[src/rtl/program_memory_loader.sv]
// Boot-time program loader: packs a byte stream into 32-bit words
// and writes them to instruction memory while stalling the CPU.
module program_memory_loader #(
  parameter int MEMORY_DEPTH = 32,
  parameter int DATA_WIDTH   = 32,
  parameter int COUNT_WIDTH  = 6
) (
  input  logic                   clk,
  input  logic                   reset,
  input  logic                   Start,
  input  logic [COUNT_WIDTH-1:0] WordCount,
  input  logic [7:0]             ByteIn,
  input  logic                   ByteValid,
  output logic                   ByteReady,
  output logic                   MemWrite,
  output logic [DATA_WIDTH-1:0]  WriteAddress,
  output logic [DATA_WIDTH-1:0]  WriteData,
  output logic                   CpuStall,
  output logic                   Done,
  output logic                   Error
);

  typedef enum logic [2:0] {
    S_IDLE,
    S_LOAD,
    S_WRITE,
    S_DONE,
    S_ERR
  } state_e;

  localparam logic [COUNT_WIDTH-1:0] DEPTH_C =
    COUNT_WIDTH'(MEMORY_DEPTH);

  state_e                 state_q;
  logic [COUNT_WIDTH-1:0] count_q;
  logic [COUNT_WIDTH-1:0] index_q;
  logic [1:0]             bytes_q;
  logic [23:0]            asm_q;
  logic                   rdy_q;
  logic                   we_q;
  logic [DATA_WIDTH-1:0]  addr_q;
  logic [DATA_WIDTH-1:0]  data_q;
  logic                   stall_q;
  logic                   done_q;
  logic                   err_q;

  logic [31:0]            word_d;
  logic [COUNT_WIDTH-1:0] index_d;
  logic                   cnt_ok_d;

  // Big-endian packing: first byte ends up in bits [31:24].
  assign word_d   = {asm_q, ByteIn};
  assign index_d  = index_q + COUNT_WIDTH'(1);
  assign cnt_ok_d = (WordCount != '0) && (WordCount <= DEPTH_C);

  always_ff @(posedge clk or negedge reset) begin
    if (!reset) begin
      state_q <= S_IDLE;
      count_q <= '0;
      index_q <= '0;
      bytes_q <= '0;
      asm_q   <= '0;
      rdy_q   <= 1'b0;
      we_q    <= 1'b0;
      addr_q  <= '0;
      data_q  <= '0;
      stall_q <= 1'b0;
      done_q  <= 1'b0;
      err_q   <= 1'b0;
    end else begin
      we_q <= 1'b0;
      unique case (state_q)
        S_IDLE, S_DONE, S_ERR: begin
          if (Start) begin
            done_q <= 1'b0;
            if (cnt_ok_d) begin
              count_q <= WordCount;
              index_q <= '0;
              bytes_q <= '0;
              asm_q   <= '0;
              rdy_q   <= 1'b1;
              stall_q <= 1'b1;
              err_q   <= 1'b0;
              state_q <= S_LOAD;
            end else begin
              err_q   <= 1'b1;
              state_q <= S_ERR;
            end
          end
        end
        S_LOAD: begin
          if (ByteValid) begin
            asm_q   <= word_d[23:0];
            bytes_q <= bytes_q + 2'd1;
            if (bytes_q == 2'd3) begin
              rdy_q   <= 1'b0;
              we_q    <= 1'b1;
              addr_q  <= DATA_WIDTH'({index_q, 2'b00});
              data_q  <= DATA_WIDTH'(word_d);
              state_q <= S_WRITE;
            end
          end
        end
        S_WRITE: begin
          index_q <= index_d;
          bytes_q <= '0;
          if (index_d == count_q) begin
            stall_q <= 1'b0;
            done_q  <= 1'b1;
            state_q <= S_DONE;
          end else begin
            rdy_q   <= 1'b1;
            state_q <= S_LOAD;
          end
        end
        default: state_q <= S_IDLE;
      endcase
    end
  end

  assign ByteReady    = rdy_q;
  assign MemWrite     = we_q;
  assign WriteAddress = addr_q;
  assign WriteData    = data_q;
  assign CpuStall     = stall_q;
  assign Done         = done_q;
  assign Error        = err_q;

endmodule

[config.mk]
export PLATFORM = ihp-sg13g2
export DESIGN_NAME = program_memory_loader
export DESIGN_NICKNAME = d
export VERILOG_FILES = /design/src/rtl/program_memory_loader.sv
export SDC_FILE = /design/constraint.sdc
export NUM_CORES = 1
export LEC_CHECK = 0
export ABC_AREA = 0
export BUFFER_PORTS_ARGS = -buffer_cell sg13g2_buf_1
export CAP_MARGIN = 5
export CORE_ASPECT_RATIO = 1.25
export CORE_MARGIN = 20
export CORE_UTILIZATION = 40
export CTS_BUF_LIST = sg13g2_buf_8 sg13g2_buf_16
export CTS_CLUSTER_SIZE = 8
export DETAILED_ROUTE_END_ITERATION = 16
export SETUP_SLACK_MARGIN = 0.2
export SLEW_MARGIN = 20
export SYNTH_ARGS = -nofsm -noshare
export SYNTH_HDL_FRONTEND = slang
export SYNTH_SLANG_ARGS = --single-unit
[constraint.sdc]
create_clock -name clk -period 1.1 [get_ports clk]
set_input_delay 0.055 -clock clk [delete_from_list [all_inputs] [get_ports clk]]
set_output_delay 0.055 -clock clk [all_outputs]
set_load 0.02 [all_outputs]
==> flow_metrics.env, run 1 <==
export IMPL_status="finished, violations left"
export IMPL_violations="fanout limit, setup timing"
export IMPL_endpoint_kind="flip-flop"
export IMPL_rsz0062_at_grt="true"
export IMPL_drc=0
export IMPL_swShare_pct=22.65
export IMPL_seq_power_share_pct=50.6
export IMPL_max_freq_ghz=0.9020
export IMPL_final_area_um2=9195
export IMPL_layout_common_cells="buf_1, dfrbpq_1, mux2_1, inv_1, o21ai_1"
export IMPL_p_comb_share_pct=21.9
export IMPL_cts_htree_levels=4
export IMPL_drv_slew=0
export IMPL_syn_inst=341
export IMPL_p_per_area_nw_per_um2=1249
export IMPL_clockBufferDepth=2
export IMPL_final_common_cell="buf_1"
export IMPL_clkLatencyLatePin_ns=0.30
export IMPL_portBuffers=60
export IMPL_arrival_ns=1.29
export IMPL_via_count=2675
export IMPL_critPathRequiredTime_ns=1.28
export IMPL_p_leak_nw=556.0
export IMPL_final_fill_count=899
export IMPL_start_util_pct=41.32
export IMPL_dpl_instance_area_um2=7655
export IMPL_slew_headroom_pct=90.86
export IMPL_crit_fanout=4
export IMPL_cts_root_buf="buf_8"
export IMPL_num_rows=38
export IMPL_dieArea_um2=29680
export IMPL_wl_metal2_um=6495
export IMPL_place_congestion=0.5280
export IMPL_drt_iter0_markers=96
export IMPL_wl_metal4_um=64
export IMPL_grt_pass1_wl_um=19100
export IMPL_ys_seq_area_share_pct=58.96
export IMPL_cts_sinks=84
export IMPL_worst_slew_pin_slew_ns=0.2293
export IMPL_wirelength_um=12090
export IMPL_grt_util_all_layers_pct=5.738
export IMPL_dp_hpwl_um=9118
export IMPL_num_tap_cells=0
export IMPL_grt_max_degree=17
export IMPL_internal_power_mw=8.884
export IMPL_layout_nets=510
export IMPL_yosys_register_bits=84
export IMPL_startpoint_type="flip-flop"
export IMPL_drive_above_1_share_pct=16.73
export IMPL_routed_wl_metal3_um=5522
export IMPL_antenna_cells=0
export IMPL_ant_nets=0
export IMPL_die_width_um=158.2
export IMPL_finalCritPeriodShare_pct=100.8
export IMPL_cts_tree="done"
export IMPL_core_area_um2=16890
export IMPL_place_ws_ns=-0.04069
export IMPL_p_switching_mw=2.602
export IMPL_p_total_mw=11.49
export IMPL_ys_types=34
export IMPL_grt_pass1_vias=2937
export IMPL_synth_main_ff_cell="dfrbpq_1"
export IMPL_ioPinCount=87
export IMPL_avgSynthCellArea_um2=20.47
export IMPL_wl_per_cell_um=24.07
export IMPL_antenna_found_initial=0
export IMPL_via_per_inst=5.329
export IMPL_hp_class="primary input to flip-flop"
export IMPL_max_cap_viol_count=0
export IMPL_firstDrtPassIters=4
export IMPL_drv_fanout=1
export IMPL_path_clk_slew_ns=0.03
export IMPL_ys_warn_count=1
export IMPL_worst_slack_ns=-0.008620
export IMPL_ir_worst_vdd_mv=12.87
export IMPL_clockPowerShare_pct=27.6
export IMPL_min_period_ns=1.109
export IMPL_grt_overflow=0
export IMPL_path_class="flip-flop to flip-flop"
export IMPL_die_height_um=187.7
export IMPL_syn2layout_area_growth_pct=31.74
export IMPL_finalHoldViolations=0
export IMPL_cts_buffers=17
export IMPL_setup_viol_count_final=2
export IMPL_tns_ns=-0.01400
export IMPL_syn_cell_area_um2=6980
export IMPL_skew_ns=0.01889
==> kinds of logic (layout without fill, tap and decap cells) <==
group | Yosys count | after routing | synth area share (%)
AO/OA/AOI/OAI | 51 | 51 | 7.122
XOR/XNOR | 8 | 8 | 1.664
buffers and inverters | 75 | 211 | 9.826
flip-flops | 84 | 84 | 58.96
multiplexers | 51 | 51 | 13.26
other | 1 | 26 | 0.1040
AND/OR/NAND/NOR | 71 | 71 | 9.072
==> flip-flops by register name (all words and copies together), names as in the netlist <==
register,count
state_q,3
WriteAddress,6
asm_q,24
WriteData,32
ByteReady,1
Error,1
index_q,6
CpuStall,1
MemWrite,1
Done,1
count_q,6
bytes_q,2
==> layer usage <==
layer	global-route usage (%)	share of wire (%)	vias to the layer above
Metal4	0	0.53	2
Metal3	9.435	46	26
Metal1	-	-	1465
Metal5	0	0.025	-
Metal2	13.89	54	1182
==> area by class of cell <==
type                            count  area, µm²  share of cell area, %
Sequential cell                    84       4124                  44.85
Multi-Input combinational cell    181       2252                  24.49
Timing Repair Buffer              147       1626                  17.68
Clock buffer                       17      749.3                  8.149
Inverter                           35      190.5                  2.072
Tie cell                           26      188.7                  2.052
Clock inverter                     12      65.32                 0.7103
==> worst max-delay path, cell delays in order (launching register included) <==
cell,delay (ns)
dfrbpq_2,0.21
nor2b_2,0.15
a21oi_2,0.08
or4_1,0.24
buf_2,0.12
buf_8,0.08
buf_1,0.08
a21oi_2,0.06
==> worst paths after layout <==
path / cells past startpoint / start / slack, ns / end
worst max register to register: 7 / state_q[1] / -0.009 / CpuStall
worst min-delay path: 3 / WordCount[4] / 0.04 / count_q[4]
worst min register to register: 2 / asm_q[12] / 0.30 / asm_q[20]
min in group asynchronous: 1 / reset / 0.12 / WriteData[22]
worst max-delay path: 7 / state_q[1] / -0.009 / CpuStall
max in group asynchronous: 3 / reset / 0.68 / WriteAddress[6]
==> through the flow <==
stage / hold slack, ns / utilization [%] / instances
3_5_place_dp: 0.2297 / 45.32 / 439
2_1_floorplan: 0.1505 / - / 366
6_report: 0.04082 / 54.44 / 502
5_1_grt: 0.05967 / 54.44 / 502
4_1_cts: 0.02743 / 53.15 / 490
3_3_place_gp: 0.2311 / 45.32 / 439
==> cells in the mapped netlist (2+ instances only) <==
master / instances / share of area (%)
dfrbpq_1: 84 / 59
o21ai_1: 35 / 4.5
inv_1: 35 / 2.7
nand2b_2: 2 / 0.42
a21o_1: 6 / 1.1
a21oi_1: 7 / 0.91
nand4_1: 3 / 0.47
mux2_1: 51 / 13
buf_16: 2 / 1.3
and2_1: 4 / 0.52
nor2_1: 8 / 0.83
nand2_1: 30 / 3.1
xnor2_1: 7 / 1.5
buf_1: 29 / 3.0
nand3_1: 2 / 0.26
buf_4: 2 / 0.42
buf_8: 7 / 2.4
nor2b_1: 2 / 0.26
nor3_1: 5 / 0.65
nand2b_1: 6 / 0.78
==> power groups by stage <==
stage                     combinational (mW)  sequential, mW  clock (mW)
after floorplan                         1.45            5.97           0
after global placement                  2.09            5.82           0
after detailed placement                2.13            5.84           0
after CTS                               2.38            5.82        3.22
after global routing                    2.74            5.90        3.33
final                                   2.51            5.81        3.17
==> what timing repair did <==
item / in CTS / in global routing
setup endpoints to repair: 82 / 83
hold buffers: 12 / 0
endpoints found under the hold margin: 20 / 0
gates resized for setup: 33 / 23
pin swaps: 19 / 8
cloned: 0 / 0
setup buffers: 10 / 12
Note: power is estimated with default switching activity, not from simulation.
==> run 2, diff against run 1 <==
--- a/config.mk
+++ b/config.mk
@@ -6,7 +6,6 @@
 export NUM_CORES = 1
 export LEC_CHECK = 0
 export ABC_AREA = 0
-export BUFFER_PORTS_ARGS = -buffer_cell sg13g2_buf_1
 export CAP_MARGIN = 5
 export CORE_ASPECT_RATIO = 1.25
 export CORE_MARGIN = 20
@@ -14,6 +13,7 @@
 export CTS_BUF_LIST = sg13g2_buf_8 sg13g2_buf_16
 export CTS_CLUSTER_SIZE = 8
 export DETAILED_ROUTE_END_ITERATION = 16
+export DONT_BUFFER_PORTS = 1
 export SETUP_SLACK_MARGIN = 0.2
 export SLEW_MARGIN = 20
 export SYNTH_ARGS = -nofsm -noshare
==> run 2 against run 1 <==
  * The run ends with hold timing, fanout limit unresolved
  * Sequential share of layout area increased by 2.2 points
  * Worst setup slack improved by 0.013 ns
  * Global-route usage decreased by 0.17 points
  * Register-to-register slack about the same
  * Sequential power increased by 4.8%
  * Maximum frequency increased by 1.2%
  * Clock skew decreased by 0.013 ns
  * Critical path depth unchanged
  * First-iteration DRC count decreased by 13%
  * Die area unchanged
  * Total power decreased by 0.69%
  * Hold slack got worse by 0.18 ns
  * Critical path type unchanged
==> flow_metrics.env, run 2 (synthesis gave the netlist of run 1 again) <==
export IMPL_drv_fanout=1
export IMPL_finalCritPeriodShare_pct=99.57
export IMPL_setup_viol_count_final=0
export IMPL_post_route_util_pct=51.92
export IMPL_firstDrtPassIters=5
export IMPL_r2r_end="ByteReady"
export IMPL_hold_ws_ns=-0.1383
export IMPL_routed_wl_metal3_um=5197
export IMPL_drt_iter0_markers=84
export IMPL_ctsHoldBuffers=15
export IMPL_grt_overflow=0
export IMPL_layout_nets=441
export IMPL_drv_slew=0
export IMPL_max_freq_ghz=0.9130
export IMPL_min_period_ns=1.095
export IMPL_layout_common_cells="dfrbpq_1, mux2_1, inv_1, o21ai_1, buf_1"
export IMPL_violations="hold timing, fanout limit"
export IMPL_slew_headroom_pct=93.01
export IMPL_rsz0062_at_grt="true"
export IMPL_critPathRequiredTime_ns=1.27
export IMPL_cts_root_buf="buf_8"
export IMPL_endpoint_kind="flip-flop"
export IMPL_final_common_cell="dfrbpq_1"
export IMPL_via_count=2420
export IMPL_clockBufferDepth=2
export IMPL_crit_fanout=3
export IMPL_ff2ff_path_depth=7
export IMPL_place_ws_ns=-0.01669
export IMPL_ant_nets=0
export IMPL_dieArea_um2=29680
export IMPL_portBuffers=0
export IMPL_num_tap_cells=0
export IMPL_die_width_um=158.2
export IMPL_place_congestion=0.5269
export IMPL_die_height_um=187.7
export IMPL_ioPinCount=87
export IMPL_cts_htree_levels=4
export IMPL_worst_slack_ns=0.004700
export IMPL_drc=0
export IMPL_p_leak_nw=584.8
export IMPL_dp_hpwl_um=8130
export IMPL_p_per_area_nw_per_um2=1301
export IMPL_cts_sinks=84
export IMPL_wl_per_cell_um=26.59
export IMPL_syn2layout_area_growth_pct=25.66
export IMPL_grt_max_degree=85
export IMPL_largest_reg_flops=32
export IMPL_num_rows=38
export IMPL_worst_slew_pin_slew_ns=0.1752
export IMPL_path_class="flip-flop to flip-flop"
export IMPL_antenna_cells=0
export IMPL_r2r_start="state_q[0]"
export IMPL_wl_metal4_um=58
export IMPL_clkLatencyLatePin_ns=0.30
export IMPL_path_clk_slew_ns=0.03
export IMPL_hp_class="primary input to async pin"
export IMPL_cts_tree="done"
export IMPL_max_cap_viol_count=0
export IMPL_grt_pass1_wl_um=18140
export IMPL_ir_worst_vdd_mv=21.21
export IMPL_skew_ns=0.005989
export IMPL_start_util_pct=41.32
export IMPL_wl_metal2_um=6339
export IMPL_drive_above_1_share_pct=17.89
export IMPL_p_total_mw=11.41
export IMPL_cts_buffers=17
export IMPL_grt_pass1_vias=2611
export IMPL_core_area_um2=16890
export IMPL_antenna_found_initial=0
export IMPL_via_per_inst=5.550
export IMPL_arrival_ns=1.27
export IMPL_status="finished, violations left"
export IMPL_startpoint_type="flip-flop"
export IMPL_finalHoldViolations=84
export IMPL_rrSetupSlack_ns=0.005
export IMPL_wirelength_um=11600
export IMPL_grt_util_all_layers_pct=5.564
-- run 2: cell count changes in the layout (fill, tap and decap cells not counted), moves of 3 or more --
cell	previous run	this run
inv_1	47	50
dlygate4sd3_1	12	15
buf_2	17	10
buf_1	99	32
-- run 2: report_power, final --
| part | total (mW) | internal, mW | switching (mW) |
|---|---|---|---|
| combinational | 2.13 | 1.20 | 0.930 |
| clock | 3.18 | 2.21 | 0.968 |
| sequential | 6.09 | 5.47 | 0.623 |
| total | 11.4 | 8.89 | 2.52 |
-- run 2: layout make-up --
type | instances | area [µm²]
fill | 897 | 8121
inverter | 35 | 190.5
timing repair buffer | 78 | 1198
clock inverter | 15 | 81.65
multi-input combinational | 181 | 2235
tie | 26 | 188.7
sequential | 84 | 4128
clock buffer | 17 | 749.3
-- run 2: worst max-delay path by stage --
| stage | from | endpoint | slack, ns | depth (start not counted) |
|---|---|---|---|---|
| global placement | index_q[3] | state_q[1] | -0.003 | 5 |
| finish | state_q[0] | ByteReady | 0.005 | 7 |
| floorplan | state_q[2] | WriteData[10] | 0.00008 | 6 |
| global route | state_q[1] | asm_q[18] | -0.06 | 8 |
| detailed placement | index_q[3] | state_q[1] | -0.02 | 5 |
| CTS | index_q[1] | Done | 0.008 | 6 |
-- run 2: routing by layer --
layer | global-route usage, % | up-vias | share of wire [%]
Metal1 | - | 1330 | -
Metal2 | 13.27 | 1073 | 55
Metal3 | 9.314 | 17 | 45
Metal4 | 0 | 0 | 0.50
Metal5 | 0 | - | 0
-- run 2: critical path, stage by stage, from the launching register on --
cell      delay, ns
dfrbpq_2       0.19
buf_1          0.09
buf_1          0.09
nand2b_2       0.12
nor4_2         0.16
buf_1          0.10
and3_2         0.16
o21ai_1        0.07
-- run 2: metrics by stage --
stage	TNS (ns)	instance area [µm²]	cells
5_1_grt	-1.090	8771	436
3_3_place_gp	-0.002616	7076	362
3_5_place_dp	-0.05399	7076	362
6_report	0	8771	436
2_1_floorplan	0	7201	366
4_1_cts	0	8539	427
-- run 2: repair_timing --
item,CTS,global route
hold endpoints to repair,110,84
pin swaps,12,7
endpoints found under the setup margin,83,83
gates cloned,0,0
setup buffers,18,9
resized for setup,35,20
==> run 3, diff against run 2 <==
==> constraint.sdc (replaced) <==
create_clock -name clk -period 0.96 [get_ports clk]
set_input_delay 0.048 -clock clk [delete_from_list [all_inputs] [get_ports clk]]
set_output_delay 0.048 -clock clk [all_outputs]
set_load 0.02 [all_outputs]
==> run 3 against run 2 <==
  * The flow finishes with violations (hold timing, fanout limit, setup timing)
  * Routed wire length grew 0.54%
  * Global-route usage shrank 0.11 points
  * Utilization shrank 0.87 points
  * Total power grew 13%
  * Flip-flop and latch count unchanged
  * Clock power increased by 15%
  * Register-to-register slack lost 0.12 ns
  * Critical path type unchanged
  * Critical endpoint is now index_q[3]
==> flow_metrics.env, run 3 (synthesis gave the netlist of run 1 again) <==
export IMPL_core_area_um2=16890
export IMPL_arrival_ns=1.25
export IMPL_grt_pass1_vias=2642
export IMPL_top_layer_used="Metal4"
export IMPL_grt_util_all_layers_pct=5.457
export IMPL_place_congestion=0.5688
export IMPL_firstDrtPassIters=4
export IMPL_startpoint_type="flip-flop"
export IMPL_cpMostUsedCell="mux2_1"
export IMPL_wl_metal4_um=26
export IMPL_violations="hold timing, fanout limit, setup timing"
export IMPL_final_fill_count=909
export IMPL_ant_nets=0
export IMPL_max_freq_ghz=0.9304
export IMPL_drv_slew=0
export IMPL_layout_common_cells="dfrbpq_1, mux2_1, inv_1, buf_1, o21ai_1"
export IMPL_cts_tree="done"
export IMPL_path_clk_slew_ns=0.03
export IMPL_antenna_cells=0
export IMPL_rsz0062_at_grt="true"
export IMPL_drv_fanout=1
export IMPL_ir_worst_vdd_mv=19.35
export IMPL_layout_nets=442
export IMPL_syn2layout_area_growth_pct=23.55
export IMPL_ioPinCount=87
export IMPL_p_leak_nw=588.1
export IMPL_die_height_um=187.7
export IMPL_dpl_instance_area_um2=7225
export IMPL_wl_per_cell_um=26.86
export IMPL_skew_ns=0.006700
export IMPL_worst_slack_ns=-0.1148
export IMPL_grt_pass1_wl_um=17990
export IMPL_cp_top_family="simple AND/OR/NAND/NOR gates"
export IMPL_cts_root_buf="buf_8"
export IMPL_cts_sinks=84
export IMPL_final_area_um2=8624
export IMPL_hp_class="primary input to async pin"
export IMPL_grt_max_degree=85
export IMPL_cp_startpoint="state_q[1]"
export IMPL_slew_headroom_pct=92.24
export IMPL_slowest_delay_ns=0.22
export IMPL_worst_slew_pin_slew_ns=0.1947
export IMPL_max_cap_viol_count=0
export IMPL_drt_iter0_markers=98
export IMPL_routed_wl_metal3_um=5246
export IMPL_largest_reg_flops=32
export IMPL_post_route_util_pct=51.05
export IMPL_via_count=2455
export IMPL_worst_path_buf_inv=1
export IMPL_setup_viol_count_final=81
export IMPL_path_class="flip-flop to flip-flop"
export IMPL_p_total_mw=12.85
export IMPL_r2r_start="state_q[1]"
export IMPL_dieArea_um2=29680
export IMPL_cts_buffers=17
export IMPL_wirelength_um=11660
export IMPL_endpoint_kind="flip-flop"
export IMPL_hold_ws_ns=-0.1384
export IMPL_cts_htree_levels=4
export IMPL_crit_fanout=6
export IMPL_dp_hpwl_um=8165
export IMPL_clkLatencyLatePin_ns=0.29
export IMPL_status="finished, violations left"
export IMPL_num_rows=38
export IMPL_p_per_area_nw_per_um2=1490
export IMPL_crit_path_top_delay_cell="or3_2"
export IMPL_clockBufferDepth=2
export IMPL_critPathRequiredTime_ns=1.13
export IMPL_final_common_cell="dfrbpq_1"
export IMPL_start_util_pct=41.32
export IMPL_num_tap_cells=0
export IMPL_via_per_inst=5.657
export IMPL_finalCritPeriodShare_pct=112.0
export IMPL_portBuffers=0
export IMPL_tns_ns=-5.911
export IMPL_die_width_um=158.2
export IMPL_drive_above_1_share_pct=16.36
export IMPL_ctsHoldBuffers=15
export IMPL_wl_metal2_um=6385
export IMPL_finalHoldViolations=84
export IMPL_antenna_found_initial=0
export IMPL_crit_chain="nor2b_2, buf_2, o21ai_1, or3_2, mux2_1, mux2_1"
export IMPL_min_period_ns=1.075
export IMPL_drc=0
export IMPL_grt_overflow=0
-- run 3: changes by cell type in the layout (fill, tap and decap cells not counted), sizes merged --
cell	previous run	this run
inv	50	47
buf	80	81
-- run 3: area by class of cell --
cell class | count | area (µm²) | area share (%)
Inverter | 35 | 190.5 | 2.209
Sequential cell | 84 | 4128 | 47.86
Clock buffer | 17 | 749.3 | 8.689
Multi-Input combinational cell | 181 | 2230 | 25.86
Clock inverter | 12 | 65.32 | 0.7574
Timing Repair Buffer | 79 | 1072 | 12.43
Tie cell | 26 | 188.7 | 2.188
-- run 3: report_power, final --
group	switching [mW]	total (mW)	internal, mW
Clock	1.12	3.65	2.53
Sequential	0.700	6.96	6.26
Combinational	1.04	2.24	1.20
Total	2.86	12.9	9.99
-- run 3: worst paths after layout --
path	endpoint	slack (ns)	cells after the start
worst max register to register	index_q[3]	-0.11	6
worst min-delay path	MemWrite	-0.14	0
worst min register to register	asm_q[16]	0.29	2
min in group clk	state_q[2]	0.03	4
worst max-delay path	index_q[3]	-0.11	6
max in group asynchronous	Error	1.05	0
-- run 3: through the flow --
step	setup WS [ns]	hold slack, ns	std cells
3_3_place_gp	-0.1345	0.1466	377
4_1_cts	-0.1287	-0.1129	428
3_5_place_dp	-0.1584	0.1514	377
6_report	-0.1148	-0.1384	434
2_1_floorplan	-0.1399	0.1435	366
5_1_grt	-0.2013	-0.1126	434
-- run 3: layer usage --
| layer | vias to the layer above | track usage, % |
|---|---|---|
| Metal5 | - | 0 |
| Metal4 | 0 | 0 |
| Metal3 | 10 | 9.133 |
| Metal2 | 1117 | 13.01 |
| Metal1 | 1328 | - |
-- run 3: repair_timing --
item	4_1_cts	5_1_grt
hold endpoints to repair	110	84
endpoints found under the setup margin	84	84
gates resized for setup	23	10
setup buffers	7	6
pin swaps	13	8
